<file path="src/rtl/opfetch_pkg.sv">
// opfetch_pkg: shared constants and FSM state type for the operand fetch sequencer
//   DATA_W_DEF / SIZE_DEF / CNT_W_DEF : default operand width, RAM depth, pair-count width
//   AW_DEF                            : address width derived from SIZE_DEF
//   state_t                           : sequencer FSM states
package opfetch_pkg;

    localparam int DATA_W_DEF = 16;
    localparam int SIZE_DEF   = 4096;
    localparam int CNT_W_DEF  = 12;
    localparam int AW_DEF     = $clog2(SIZE_DEF);

    typedef enum logic [2:0] {
        IDLE   = 3'd0,
        REQ_A  = 3'd1,
        WAIT_A = 3'd2,
        REQ_B  = 3'd3,
        WAIT_B = 3'd4,
        ISSUE  = 3'd5,
        FIN    = 3'd6
    } state_t;

endpackage

</file>
<file path="src/rtl/opfetch_out_reg.sv">
// opfetch_out_reg: valid/ready holding register for one {sel, b, a} word
//   clk, rst_n : clock, asynchronous active-low reset
//   load, d    : capture d and raise valid
//   ready      : downstream accept; valid clears the cycle after valid & ready
//   valid, q   : held word, stable while valid & !ready
module opfetch_out_reg #(
    parameter int W = 33
) (
    input  logic         clk,
    input  logic         rst_n,
    input  logic         load,
    input  logic [W-1:0] d,
    input  logic         ready,
    output logic         valid,
    output logic [W-1:0] q
);

    always_ff @(posedge clk or negedge rst_n) begin
        if (!rst_n) begin
            valid <= 1'b0;
            q     <= '0;
        end else if (load) begin
            valid <= 1'b1;
            q     <= d;
        end else if (valid && ready) begin
            valid <= 1'b0;
        end
    end

endmodule

</file>
<file path="src/rtl/operand_fetch_seq.sv">
// operand_fetch_seq: fetches a/b operand pairs from a word-addressed RAM and issues them
//   clk, rst_n                     : clock, asynchronous active-low reset
//   start, base_addr, num_pairs    : job launch (accepted in IDLE only)
//   busy, done                     : job in progress / one-cycle end-of-job pulse
//   mem_rd_en, mem_addr            : single-cycle read request
//   mem_rd_data, mem_rd_valid      : read return, any latency >= 1
//   a, b, sel, out_valid, out_ready: issued pair, sel marks the last pair of the job
module operand_fetch_seq
    import opfetch_pkg::*;
#(
    parameter int  DATA_W = DATA_W_DEF,
    parameter int  SIZE   = SIZE_DEF,
    parameter int  CNT_W  = CNT_W_DEF,
    localparam int AW     = $clog2(SIZE)
) (
    input  logic              clk,
    input  logic              rst_n,
    input  logic              start,
    input  logic [AW-1:0]     base_addr,
    input  logic [CNT_W-1:0]  num_pairs,
    output logic              busy,
    output logic              done,
    output logic              mem_rd_en,
    output logic [AW-1:0]     mem_addr,
    input  logic [DATA_W-1:0] mem_rd_data,
    input  logic              mem_rd_valid,
    output logic [DATA_W-1:0] a,
    output logic [DATA_W-1:0] b,
    output logic              sel,
    output logic              out_valid,
    input  logic              out_ready
);

    state_t              state;
    logic [AW-1:0]       ptr;
    logic [CNT_W-1:0]    remaining;
    logic [DATA_W-1:0]   a_hold;
    logic [2*DATA_W:0]   q;
    logic                load;
    logic                hs;
    logic                last;

    assign hs        = out_valid && out_ready;
    assign last      = remaining == CNT_W'(1);
    // The b return completes the pair, so it loads the output register directly
    assign load      = (state == WAIT_B) && mem_rd_valid;
    assign busy      = state != IDLE;
    assign done      = state == FIN;
    assign mem_rd_en = (state == REQ_A) || (state == REQ_B);
    assign mem_addr  = ptr;
    assign {sel, b, a} = q;

    always_ff @(posedge clk or negedge rst_n) begin
        if (!rst_n) begin
            state     <= IDLE;
            ptr       <= '0;
            remaining <= '0;
            a_hold    <= '0;
        end else begin
            case (state)
                IDLE: if (start) begin
                    ptr       <= base_addr;
                    remaining <= num_pairs;
                    state     <= (num_pairs == '0) ? FIN : REQ_A;
                end
                REQ_A: begin
                    ptr   <= ptr + 1'b1;
                    state <= WAIT_A;
                end
                WAIT_A: if (mem_rd_valid) begin
                    a_hold <= mem_rd_data;
                    state  <= REQ_B;
                end
                REQ_B: begin
                    ptr   <= ptr + 1'b1;
                    state <= WAIT_B;
                end
                WAIT_B: if (mem_rd_valid) state <= ISSUE;
                ISSUE: if (hs) begin
                    remaining <= remaining - 1'b1;
                    state     <= last ? FIN : REQ_A;
                end
                FIN:     state <= IDLE;
                default: state <= IDLE;
            endcase
        end
    end

    opfetch_out_reg #(.W(2*DATA_W+1)) u_out_reg (
        .clk   (clk),
        .rst_n (rst_n),
        .load  (load),
        .d     ({last, mem_rd_data, a_hold}),
        .ready (out_ready),
        .valid (out_valid),
        .q     (q)
    );

endmodule

</file>
<file path="config.mk">
export PLATFORM = asap7
export DESIGN_NAME = operand_fetch_seq
export DESIGN_NICKNAME = d
export VERILOG_FILES = /design/src/rtl/opfetch_pkg.sv /design/src/rtl/opfetch_out_reg.sv /design/src/rtl/operand_fetch_seq.sv
export SDC_FILE = /design/constraint.sdc
export NUM_CORES = 1
export LEC_CHECK = 0
export BUFFER_PORTS_ARGS = -buffer_cell BUFx2_ASAP7_75t_R
export CAP_MARGIN = 25
export CORE_ASPECT_RATIO = 1.5
export CORE_UTILIZATION = 35
export CORNER = TC
export CTS_CLUSTER_SIZE = 25
export DETAILED_ROUTE_END_ITERATION = 8
export PLACE_DENSITY = 0.68
export SETUP_SLACK_MARGIN = 40.0
export SYNTH_ARGS = -nofsm -noshare
export SYNTH_HDL_FRONTEND = slang
export SYNTH_SLANG_ARGS = --single-unit
</file>
<file path="constraint.sdc">
# times in ps, capacitances in fF
create_clock -name clk -period 270 [get_ports clk]
set_input_delay 27 -clock clk [delete_from_list [all_inputs] [get_ports clk]]
set_output_delay 27 -clock clk [all_outputs]
set_load 1 [all_outputs]
</file>
# ---- Word level (Yosys, flattened, before mapping)
# Cells that the tools add are included.
dict set report word_totals {
  ff_bits 77
}
dict set report classes {
  add_sub_neg 2
  eq_ne 11
  muxes 14
  reduce_logical 14
}
# cell n
set ops {}
lappend ops {{one-hot mux 12 bit (2 select lines)} 2}
lappend ops {{2-to-1 mux 12 bit} 3}
lappend ops {{2-to-1 mux 3 bit} 6}
lappend ops {{one-hot mux 3 bit (6 select lines)} 1}
lappend ops {{adder 12 x 1 -> 12 bit (second input constant)} 1}
lappend ops {{equality test 12 x 1 -> 1 bit (second input constant)} 1}
lappend ops {{logical NOT 12 bit} 1}
lappend ops {{subtractor 12 x 1 -> 12 bit (second input constant)} 1}
lappend ops {{equality test 3 bit (second input constant)} 3}
lappend ops {{!= test 2 bit (second input constant)} 4}
lappend ops {{equality test 3 x 2 -> 1 bit (second input constant)} 2}
lappend ops {{nonzero test 2 bit} 3}
lappend ops {{AND reduction 2 bit} 2}
lappend ops {{AND reduction 4 bit} 1}
lappend ops {{equality test 3 x 1 -> 1 bit (second input constant)} 1}
lappend ops {{logical NOT 3 bit} 1}
lappend ops {{AND reduction 3 bit} 1}
lappend ops {{nonzero test 3 bit} 1}
lappend ops {{logical AND 1 bit} 2}
lappend ops {{2-to-1 mux 1 bit} 2}
lappend ops {{OR reduction 2 bit} 1}
lappend ops {{logical OR 1 bit} 1}

# ---- Longest topological paths before layout
# Gate-level depths: netlist of run 1.
dict set report logic_depth {
  word_depth 4
  ltp_mapped 8
}

# ---- Cells and area by module
# A second synthesis of run 1 with hierarchy kept.
dict set report hier_totals {
  hier_cells 431
  hier_area_um2 60.915
}
# module instances cells_per_inst area_per_inst_um2
set modules_own_cells {}
lappend modules_own_cells {operand_fetch_seq 1 287 38.681}
lappend modules_own_cells {opfetch_out_reg 1 144 22.234}

# ---- Worst setup path before layout of run 1
# No wires, ideal clock.
dict set report synth_timing {
  path_type {register to register}
  startpoint {register state[2]}
  endpoint {register remaining[0]}
  setup_time_ps 19.6
  arrival_ps 244.6
  slack_ps 5.8
  stages_incl_launch_ff 6
  n_path_buf 2
  path_cell_list {DFFASRHQNx1 > BUFx6f > OR4x1 > AOI21x1 > BUFx6f > OA211x2}
}
dict set report synth_via {
  elab_chain_cells 3
  word_cells_on_any_way 7
}
# element line_no
set synth_rtl {}
lappend synth_rtl {{from (decl)} operand_fetch_seq.sv:34} ;# state_t state;
lappend synth_rtl {{from (signal assigned)} operand_fetch_seq.sv:64} ;# state <= (num_pairs == '0) ? FIN : REQ_A;
lappend synth_rtl {{from (signal assigned)} operand_fetch_seq.sv:81} ;# state <= last ? FIN : REQ_A;
lappend synth_rtl {{equality test 3 bit / logical NOT 3 bit (equally long branches)} operand_fetch_seq.sv:60} ;# case (state)
lappend synth_rtl {{!= test 2 bit (no line) / nonzero test 2 bit (equally long branches)} --}
lappend synth_rtl {{AND reduction 3 bit (no line)} --}
lappend synth_rtl {{to (signal assigned)} operand_fetch_seq.sv:63} ;# remaining <= num_pairs;
lappend synth_rtl {{to (signal assigned)} operand_fetch_seq.sv:80} ;# remaining <= remaining - 1'b1;
lappend synth_rtl {{to (decl)} operand_fetch_seq.sv:36} ;# logic [CNT_W-1:0] remaining;
# Several ways; a longest one is shown, not always the timed one.
# A chain may end at the register's enable or synchronous reset.

# ---- Final worst setup path of run 1
dict set report layout_timing {
  startpoint {register state[0]}
  endpoint {register remaining[5]}
}
# The elaborated chain is that of the path after synthesis.

==> results.py, run 1 <==
metrics = {
    "floorplanning": {
        "rows": 58,
        "start_util_pct": 35.79,
        "fp.dieW_microns": 12.60,
        "die_h_microns": 17.90,
        "dieArea_sq_um": 225.6,
        "io-pin-count": 94,
        "fp.coreArea_sq_um": 164.9,
    },
    "synth": {
        "netlist_area_sq_um": 59.02,
        "synth_warnings": 1,
        "ys_seq_area_share_pct": 49.46,
        "yosys.area.top_type": "DFFASRHQNx1",
        "synth_cells": 420,
        "yosysUniqueCellTypes": 31,
        "synth_area_leaders": "DFFASRHQNx1 (49%), AO21x1 (9.8%), OA21x2 (5.4%), INVx1 (4.4%), NOR2x1 (3.6%)",
        "syn_avg_cell_area_sq_um": 0.1405,
        "synth-seq-cells": 77,
        "synth_top_area_share_pct": 49.46,
    },
    "worst_setup_path": {
        "max_stage_delay_ps": 84,
        "cp_cell_sequence": "BUFx6f -> OR3x2 -> BUFx6f -> AO21x1 -> AOI21x1 -> AO21x1",
        "cp_max_fo": 6,
        "cp-start-kind": "flop",
        "path_class": "flop to flop",
        "critPathCaptureType": "flop",
        "crit_buf_inv": 2,
        "required_ps": 318,
        "slowest_stage": "DFFASRHQNx1",
        "cp_data_arrival_time_ps": 310,
        "path_delay_family": "flip-flops",
    },
    "clock_tree": {
        "clock_sinks": 77,
        "clk_latency_ps": 65,
        "cts-htree-levels": 3,
        "cts_tree": "done",
        "cts.clk_slew.worst_paths_ps": 28,
        "cts_max_path_buffers": 2,
        "cts_buffers": 9,
        "cts-root-buf": "BUFx4",
    },
    "global_routing": {
        "track_usage_pct": 8.373,
        "grt_pass1_wl_microns": 2457,
        "grt.overflow.total": 0,
        "first_global_vias": 5104,
        "grt_start_max_net_pins": 34,
    },
    "sta": {
        "finalMaxSlewViolations": 0,
        "maxSlewHeadroom_pct": 71.18,
        "fin_setup_tns_ps": 0,
        "setup_viol": 0,
        "worstMarginPinSlew_ps": 92.22,
        "skew_ps": 4.854,
        "period_needed_ps": 261.6,
        "hold_viol": 0,
        "rsz0062_at_grt": "yes",
        "hold_ws_ps": 8.269,
        "min_period_over_period_pct": 96.90,
        "fmax_mhz": 3822,
    },
    "routing": {
        "dr.pass1.iters": 4,
        "num_vias": 5145,
        "viasPerCell": 6.132,
        "drc": 0,
        "wl_microns": 1557,
        "drtAntennaViolNets": 0,
        "routedWlPerCell_microns": 1.856,
        "drt-initial-drc-count": 105,
    },
    "power": {
        "leakagePower_nw": 72.95,
        "pwr_density_cell_nw_per_um2": 24190,
        "ir_drop_v": 0.006393,
    },
    "final_layout": {
        "fin_area_sq_um": 90.66,
        "num-nets-final": 763,
        "syn2layout_area_growth_pct": 53.61,
        "drive_gt1_share_pct": 49.65,
        "antennaDiodeCount": 0,
    },
    "hold_path": {
        "hold_path.class": "input pin to flop",
    },
    "status": {
        "outcome": "finished, final reports clean",
    },
    "placed_design": {
        "place_hpwl_microns": 947.9,
        "port_buffers": 93,
        "gp_congestion": 0.5593,
        "placed_area_sq_um": 73.83,
    },
    "run": {
        "cap_violations": 0,
    },
}
## flip-flops by register name, indices dropped and copies added, names as in the netlist
register and flops:
remaining 12, a_hold 16, mem_addr 12, u_out_reg.q 33, u_out_reg.valid 1, state 3
## worst min-delay path: cells and delay by family
| kind | cells | cell delay, ps |
|---|---|---|
| buffers and inverters | 3 | 40 |
| AO/OA/AOI/OAI | 1 | 23 |
## cell usage in the layout, fill, tap and decap left out, types with 3 or more instances in the layout
cell type,n
OR3x1,10
OAI21x1,5
OA21x2,31
BUFx6f,29
TIEHIx1,77
AO22x1,4
AND4x1,4
NAND2x1,3
OA211x2,6
OAI22x1,4
AO21x2,3
BUFx12f,7
AND3x1,10
NOR2x1,13
DFFASRHQNx1,77
BUFx4,9
OR4x1,10
AND2x4,17
NAND2x2,15
AND3x4,5
AOI22x1,6
BUFx2,156
AO32x1,4
OR2x2,5
AO21x1,65
INVx1,57
NOR2x2,11
AND2x2,5
AOI21x1,12
BUFx3,38
## kinds of logic after synthesis
kind of cell	count (synthesis)	synth area share, %
other	1	0.07411
buffers and inverters	84	7.806
AO/OA/AOI/OAI	142	24.73
AND/OR/NAND/NOR	115	17.66
XOR/XNOR	1	0.2717
flip-flops	77	49.46
## power breakdown
group / switching (mW) / total [mW] / leakage, nW / internal [mW]
Sequential: 0.126 / 0.700 / 13.4 / 0.574
Clock: 0.141 / 0.232 / 2.19 / 0.0905
Combinational: 0.552 / 1.26 / 57.3 / 0.710
Total: 0.819 / 2.19 / 73.0 / 1.37
## timing repair
item / 4_1_cts / 5_1_grt
setup endpoints to repair: 80 / 81
gates resized for setup: 85 / 40
endpoints found under the hold margin: 73 / 7
hold buffers: 62 / 2
setup buffers: 25 / 8
pin swaps: 26 / 17
gates cloned: 15 / 3
## layout make-up
cell class                      instances  area [sq um]
Clock buffer                           10         1.123
Tie cell                               77         3.368
Timing Repair Buffer                  232         21.00
Clock inverter                          6         1.064
Sequential cell                        77         29.19
Timing Repair inverter                  1       0.08748
Inverter                               61         2.829
Tap cell                              116         3.383
Fill cell                             806         74.24
Multi-Input combinational cell        259         28.62
## cell usage after synthesis (all sizes together)
library cell	instances
DFFASRHQN	77
AND3	16
OAI22	4
AND2	22
OA211	6
INV	61
OAI21	5
AND4	6
AO21	68
AOI22	6
AO22	4
OR2	5
AOI21	12
AO32	4
TIEHI	1
XOR2	1
OA21	31
OR4	11
AO221	1
OR3	11
NOR2	24
NAND2	18
NOR3	1
AND5	1
AOI211	1
BUF	23
## stage by stage
step | power (mW) | setup slack [ps] | cells | utilization [%]
5_1_grt | 2.269 | 4.078 | 839 | 54.98
2_1_floorplan | 1.405 | 6.813 | 496 | -
3_3_place_gp | 1.636 | 1.179 | 708 | 44.77
6_report | 2.193 | 8.359 | 839 | 54.98
3_5_place_dp | 1.650 | -1.473 | 708 | 44.77
4_1_cts | 2.107 | 11.03 | 826 | 53.07
## worst paths after layout
path / to / cells after the start / startpoint / slack, ps
hold reg to reg: remaining[1] / 1 / remaining[1] / 65
max in group asynchronous: mem_addr[2] / 4 / rst_n / 212
min in group asynchronous: mem_addr[5] / 4 / rst_n / 14
hold / removal: u_out_reg.valid / 4 / out_ready / 8
setup reg to reg: remaining[5] / 6 / state[0] / 8
setup / recovery: remaining[5] / 6 / state[0] / 8
## layer usage
layer | track usage, % | wire length [microns] | up-vias
M7 | 0 | 0 | -
M6 | 0 | 0 | 0
M5 | 2.626 | 54 | 0
M4 | 2.854 | 126 | 55
M3 | 19.05 | 855 | 316
M2 | 16.02 | 520 | 2837
M1 | - | - | 1937
(Power assumes the default switching activity.)
==> run 2, diff against run 1 <==
--- a/config.mk
+++ b/config.mk
@@ -5,8 +5,8 @@
 export SDC_FILE = /design/constraint.sdc
 export NUM_CORES = 1
 export LEC_CHECK = 0
-export BUFFER_PORTS_ARGS = -buffer_cell BUFx2_ASAP7_75t_R
-export CAP_MARGIN = 25
+export BUFFER_PORTS_ARGS = -buffer_cell BUFx3_ASAP7_75t_R
+export CAP_MARGIN = 40
 export CORE_ASPECT_RATIO = 1.5
 export CORE_UTILIZATION = 35
 export CORNER = TC
==> results.py, run 2 (synthesized netlist as in run 1, its figures left out) <==
metrics = {
    "status": {
        "outcome": "finished, final reports clean",
    },
    "worst_setup_path": {
        "required_ps": 332,
        "cp_max_fo": 8,
        "cp_data_arrival_time_ps": 325,
        "cp_cell_sequence": "BUFx6f -> INVx4 -> BUFx6f -> AND4x2 -> BUFx6f -> NOR2x2 -> AO21x1",
        "cp-start-kind": "flop",
        "critPathCaptureType": "flop",
        "startpoint": "state[1]",
        "crit_top_cell": "BUFx6f",
        "max_stage_delay_ps": 78,
        "r2r-start": "state[1]",
        "slowest_stage": "DFFASRHQNx1",
        "path_class": "flop to flop",
    },
    "sta": {
        "fin_setup_tns_ps": 0,
        "min_period_over_period_pct": 97.43,
        "period_needed_ps": 263.1,
        "finalMaxSlewViolations": 0,
        "worst_slack_ps": 6.928,
        "hold_ws_ps": 6.770,
        "setup_viol": 0,
        "rsz0062_at_grt": "yes",
        "hold_viol": 0,
        "worstMarginPinSlew_ps": 105.7,
        "maxSlewHeadroom_pct": 66.96,
        "fmax_mhz": 3801,
        "skew_ps": 5.480,
    },
    "clock_tree": {
        "cts_buffers": 9,
        "cts.clk_slew.worst_paths_ps": 28,
        "cts-htree-levels": 3,
        "cts_max_path_buffers": 2,
        "clk_latency_ps": 67,
        "clock_sinks": 77,
        "cts_tree": "done",
        "cts-root-buf": "BUFx4",
    },
    "routing": {
        "dr.pass1.iters": 4,
        "drt-initial-drc-count": 68,
        "routedWlPerCell_microns": 1.817,
        "wl_microns": 1526,
        "drc": 0,
        "num_vias": 5131,
        "drtAntennaViolNets": 0,
        "viasPerCell": 6.108,
    },
    "power": {
        "leakagePower_nw": 75.05,
        "power_mw": 2.230,
        "pwr_density_cell_nw_per_um2": 24380,
        "p_int_mw": 1.408,
        "power_switching_uw": 822.2,
        "seq_power_share_pct": 31.7,
        "ir_drop_v": 0.006639,
        "clkPwrFrac_pct": 10.3,
        "switching_share_pct": 36.87,
        "combPwrFrac_pct": 58.1,
    },
    "placed_design": {
        "dp_cells": 710,
        "port_buffers": 93,
        "gp_congestion": 0.5413,
        "place_hpwl_microns": 935.7,
        "place_ws_ps": -2.359,
    },
    "final_layout": {
        "largest_reg_flops": 33,
        "drive_gt1_share_pct": 49.86,
        "final_common_cell": "BUFx3",
        "num-nets-final": 764,
        "mostFrequentLayoutCells": "BUFx3 (135), DFFASRHQNx1 (77), TIEHIx1 (77)",
        "syn2layout_area_growth_pct": 54.99,
        "reg_top3": "u_out_reg.q (33), a_hold (16)",
        "fin_cells": 840,
        "largest_register": "u_out_reg.q",
        "antennaDiodeCount": 0,
    },
    "floorplanning": {
        "fp.dieW_microns": 12.60,
        "io-pin-count": 94,
        "fp.coreArea_sq_um": 164.9,
        "dieArea_sq_um": 225.6,
        "rows": 58,
        "die_h_microns": 17.90,
        "start_util_pct": 35.79,
    },
    "global_routing": {
        "track_usage_pct": 8.084,
        "first_global_vias": 5003,
        "grt.overflow.total": 0,
        "grt_start_max_net_pins": 55,
        "grt_pass1_wl_microns": 2375,
    },
    "hold_path": {
        "hold_path.class": "input pin to flop",
        "hp-start": "out_ready",
    },
    "run": {
        "cap_violations": 0,
    },
}
run 2: area by class of cell:
class,count,area (sq um)
Clock inverter,6,1.079
Clock buffer,10,1.094
Fill cell,850,73.42
Tap cell,116,3.383
Timing Repair Buffer,233,21.91
Inverter,61,2.858
Tie cell,77,3.368
Sequential cell,77,29.19
Timing Repair inverter,2,0.1750
Multi-Input combinational cell,258,28.42
run 2: per-layer routing:
| layer | up-vias | wire length [microns] | GRT usage, % | share of wire (%) |
|---|---|---|---|---|
| M1 | 1937 | - | - | - |
| M2 | 2841 | 514 | 16.17 | 34 |
| M3 | 293 | 832 | 17.83 | 55 |
| M4 | 60 | 122 | 2.506 | 8.0 |
| M5 | 0 | 57 | 2.769 | 3.7 |
| M6 | 0 | 0 | 0 | 0 |
| M7 | - | 0 | 0 | 0 |
run 2: path summary, 6_finish.rpt:
check	to	cells past startpoint	slack (ps)
hold / removal	u_out_reg.valid	4	7
max in group asynchronous	remaining[2]	4	218
min in group asynchronous	a_hold[15]	4	9
setup reg to reg	a_hold[13]	7	7
hold reg to reg	remaining[8]	1	57
setup / recovery	a_hold[13]	7	7
run 2: power groups by stage:
stage                     sequential, mW  combinational [mW]  clock (mW)
after floorplan                    0.693               0.712           0
after CTS                          0.689                1.23       0.230
final                              0.706                1.29       0.229
after global placement             0.697               0.990           0
after global routing               0.716                1.35       0.240
after detailed placement           0.700                1.00           0
run 2: worst max-delay path, delay by kind of cell (launching register included):
family	cells	cell delay, ps
compound gates	1	23
buf+inv	4	90
flops	1	78
simple gates	2	63
run 2: through the flow:
stage / utilization [%] / instance area [sq um]
2_1_floorplan: - / 62.88
3_3_place_gp: 45.67 / 75.31
3_5_place_dp: 45.67 / 75.31
4_1_cts: 53.91 / 88.89
5_1_grt: 55.47 / 91.47
6_report: 55.47 / 91.47
run 2: repair_timing:
item	4_1_cts	5_1_grt
hold buffers	64	0
pin swaps	15	12
gates resized for setup	78	31
setup buffers	26	8
endpoints found under the setup margin	80	81
endpoints found under the hold margin	78	0
gates cloned	13	3
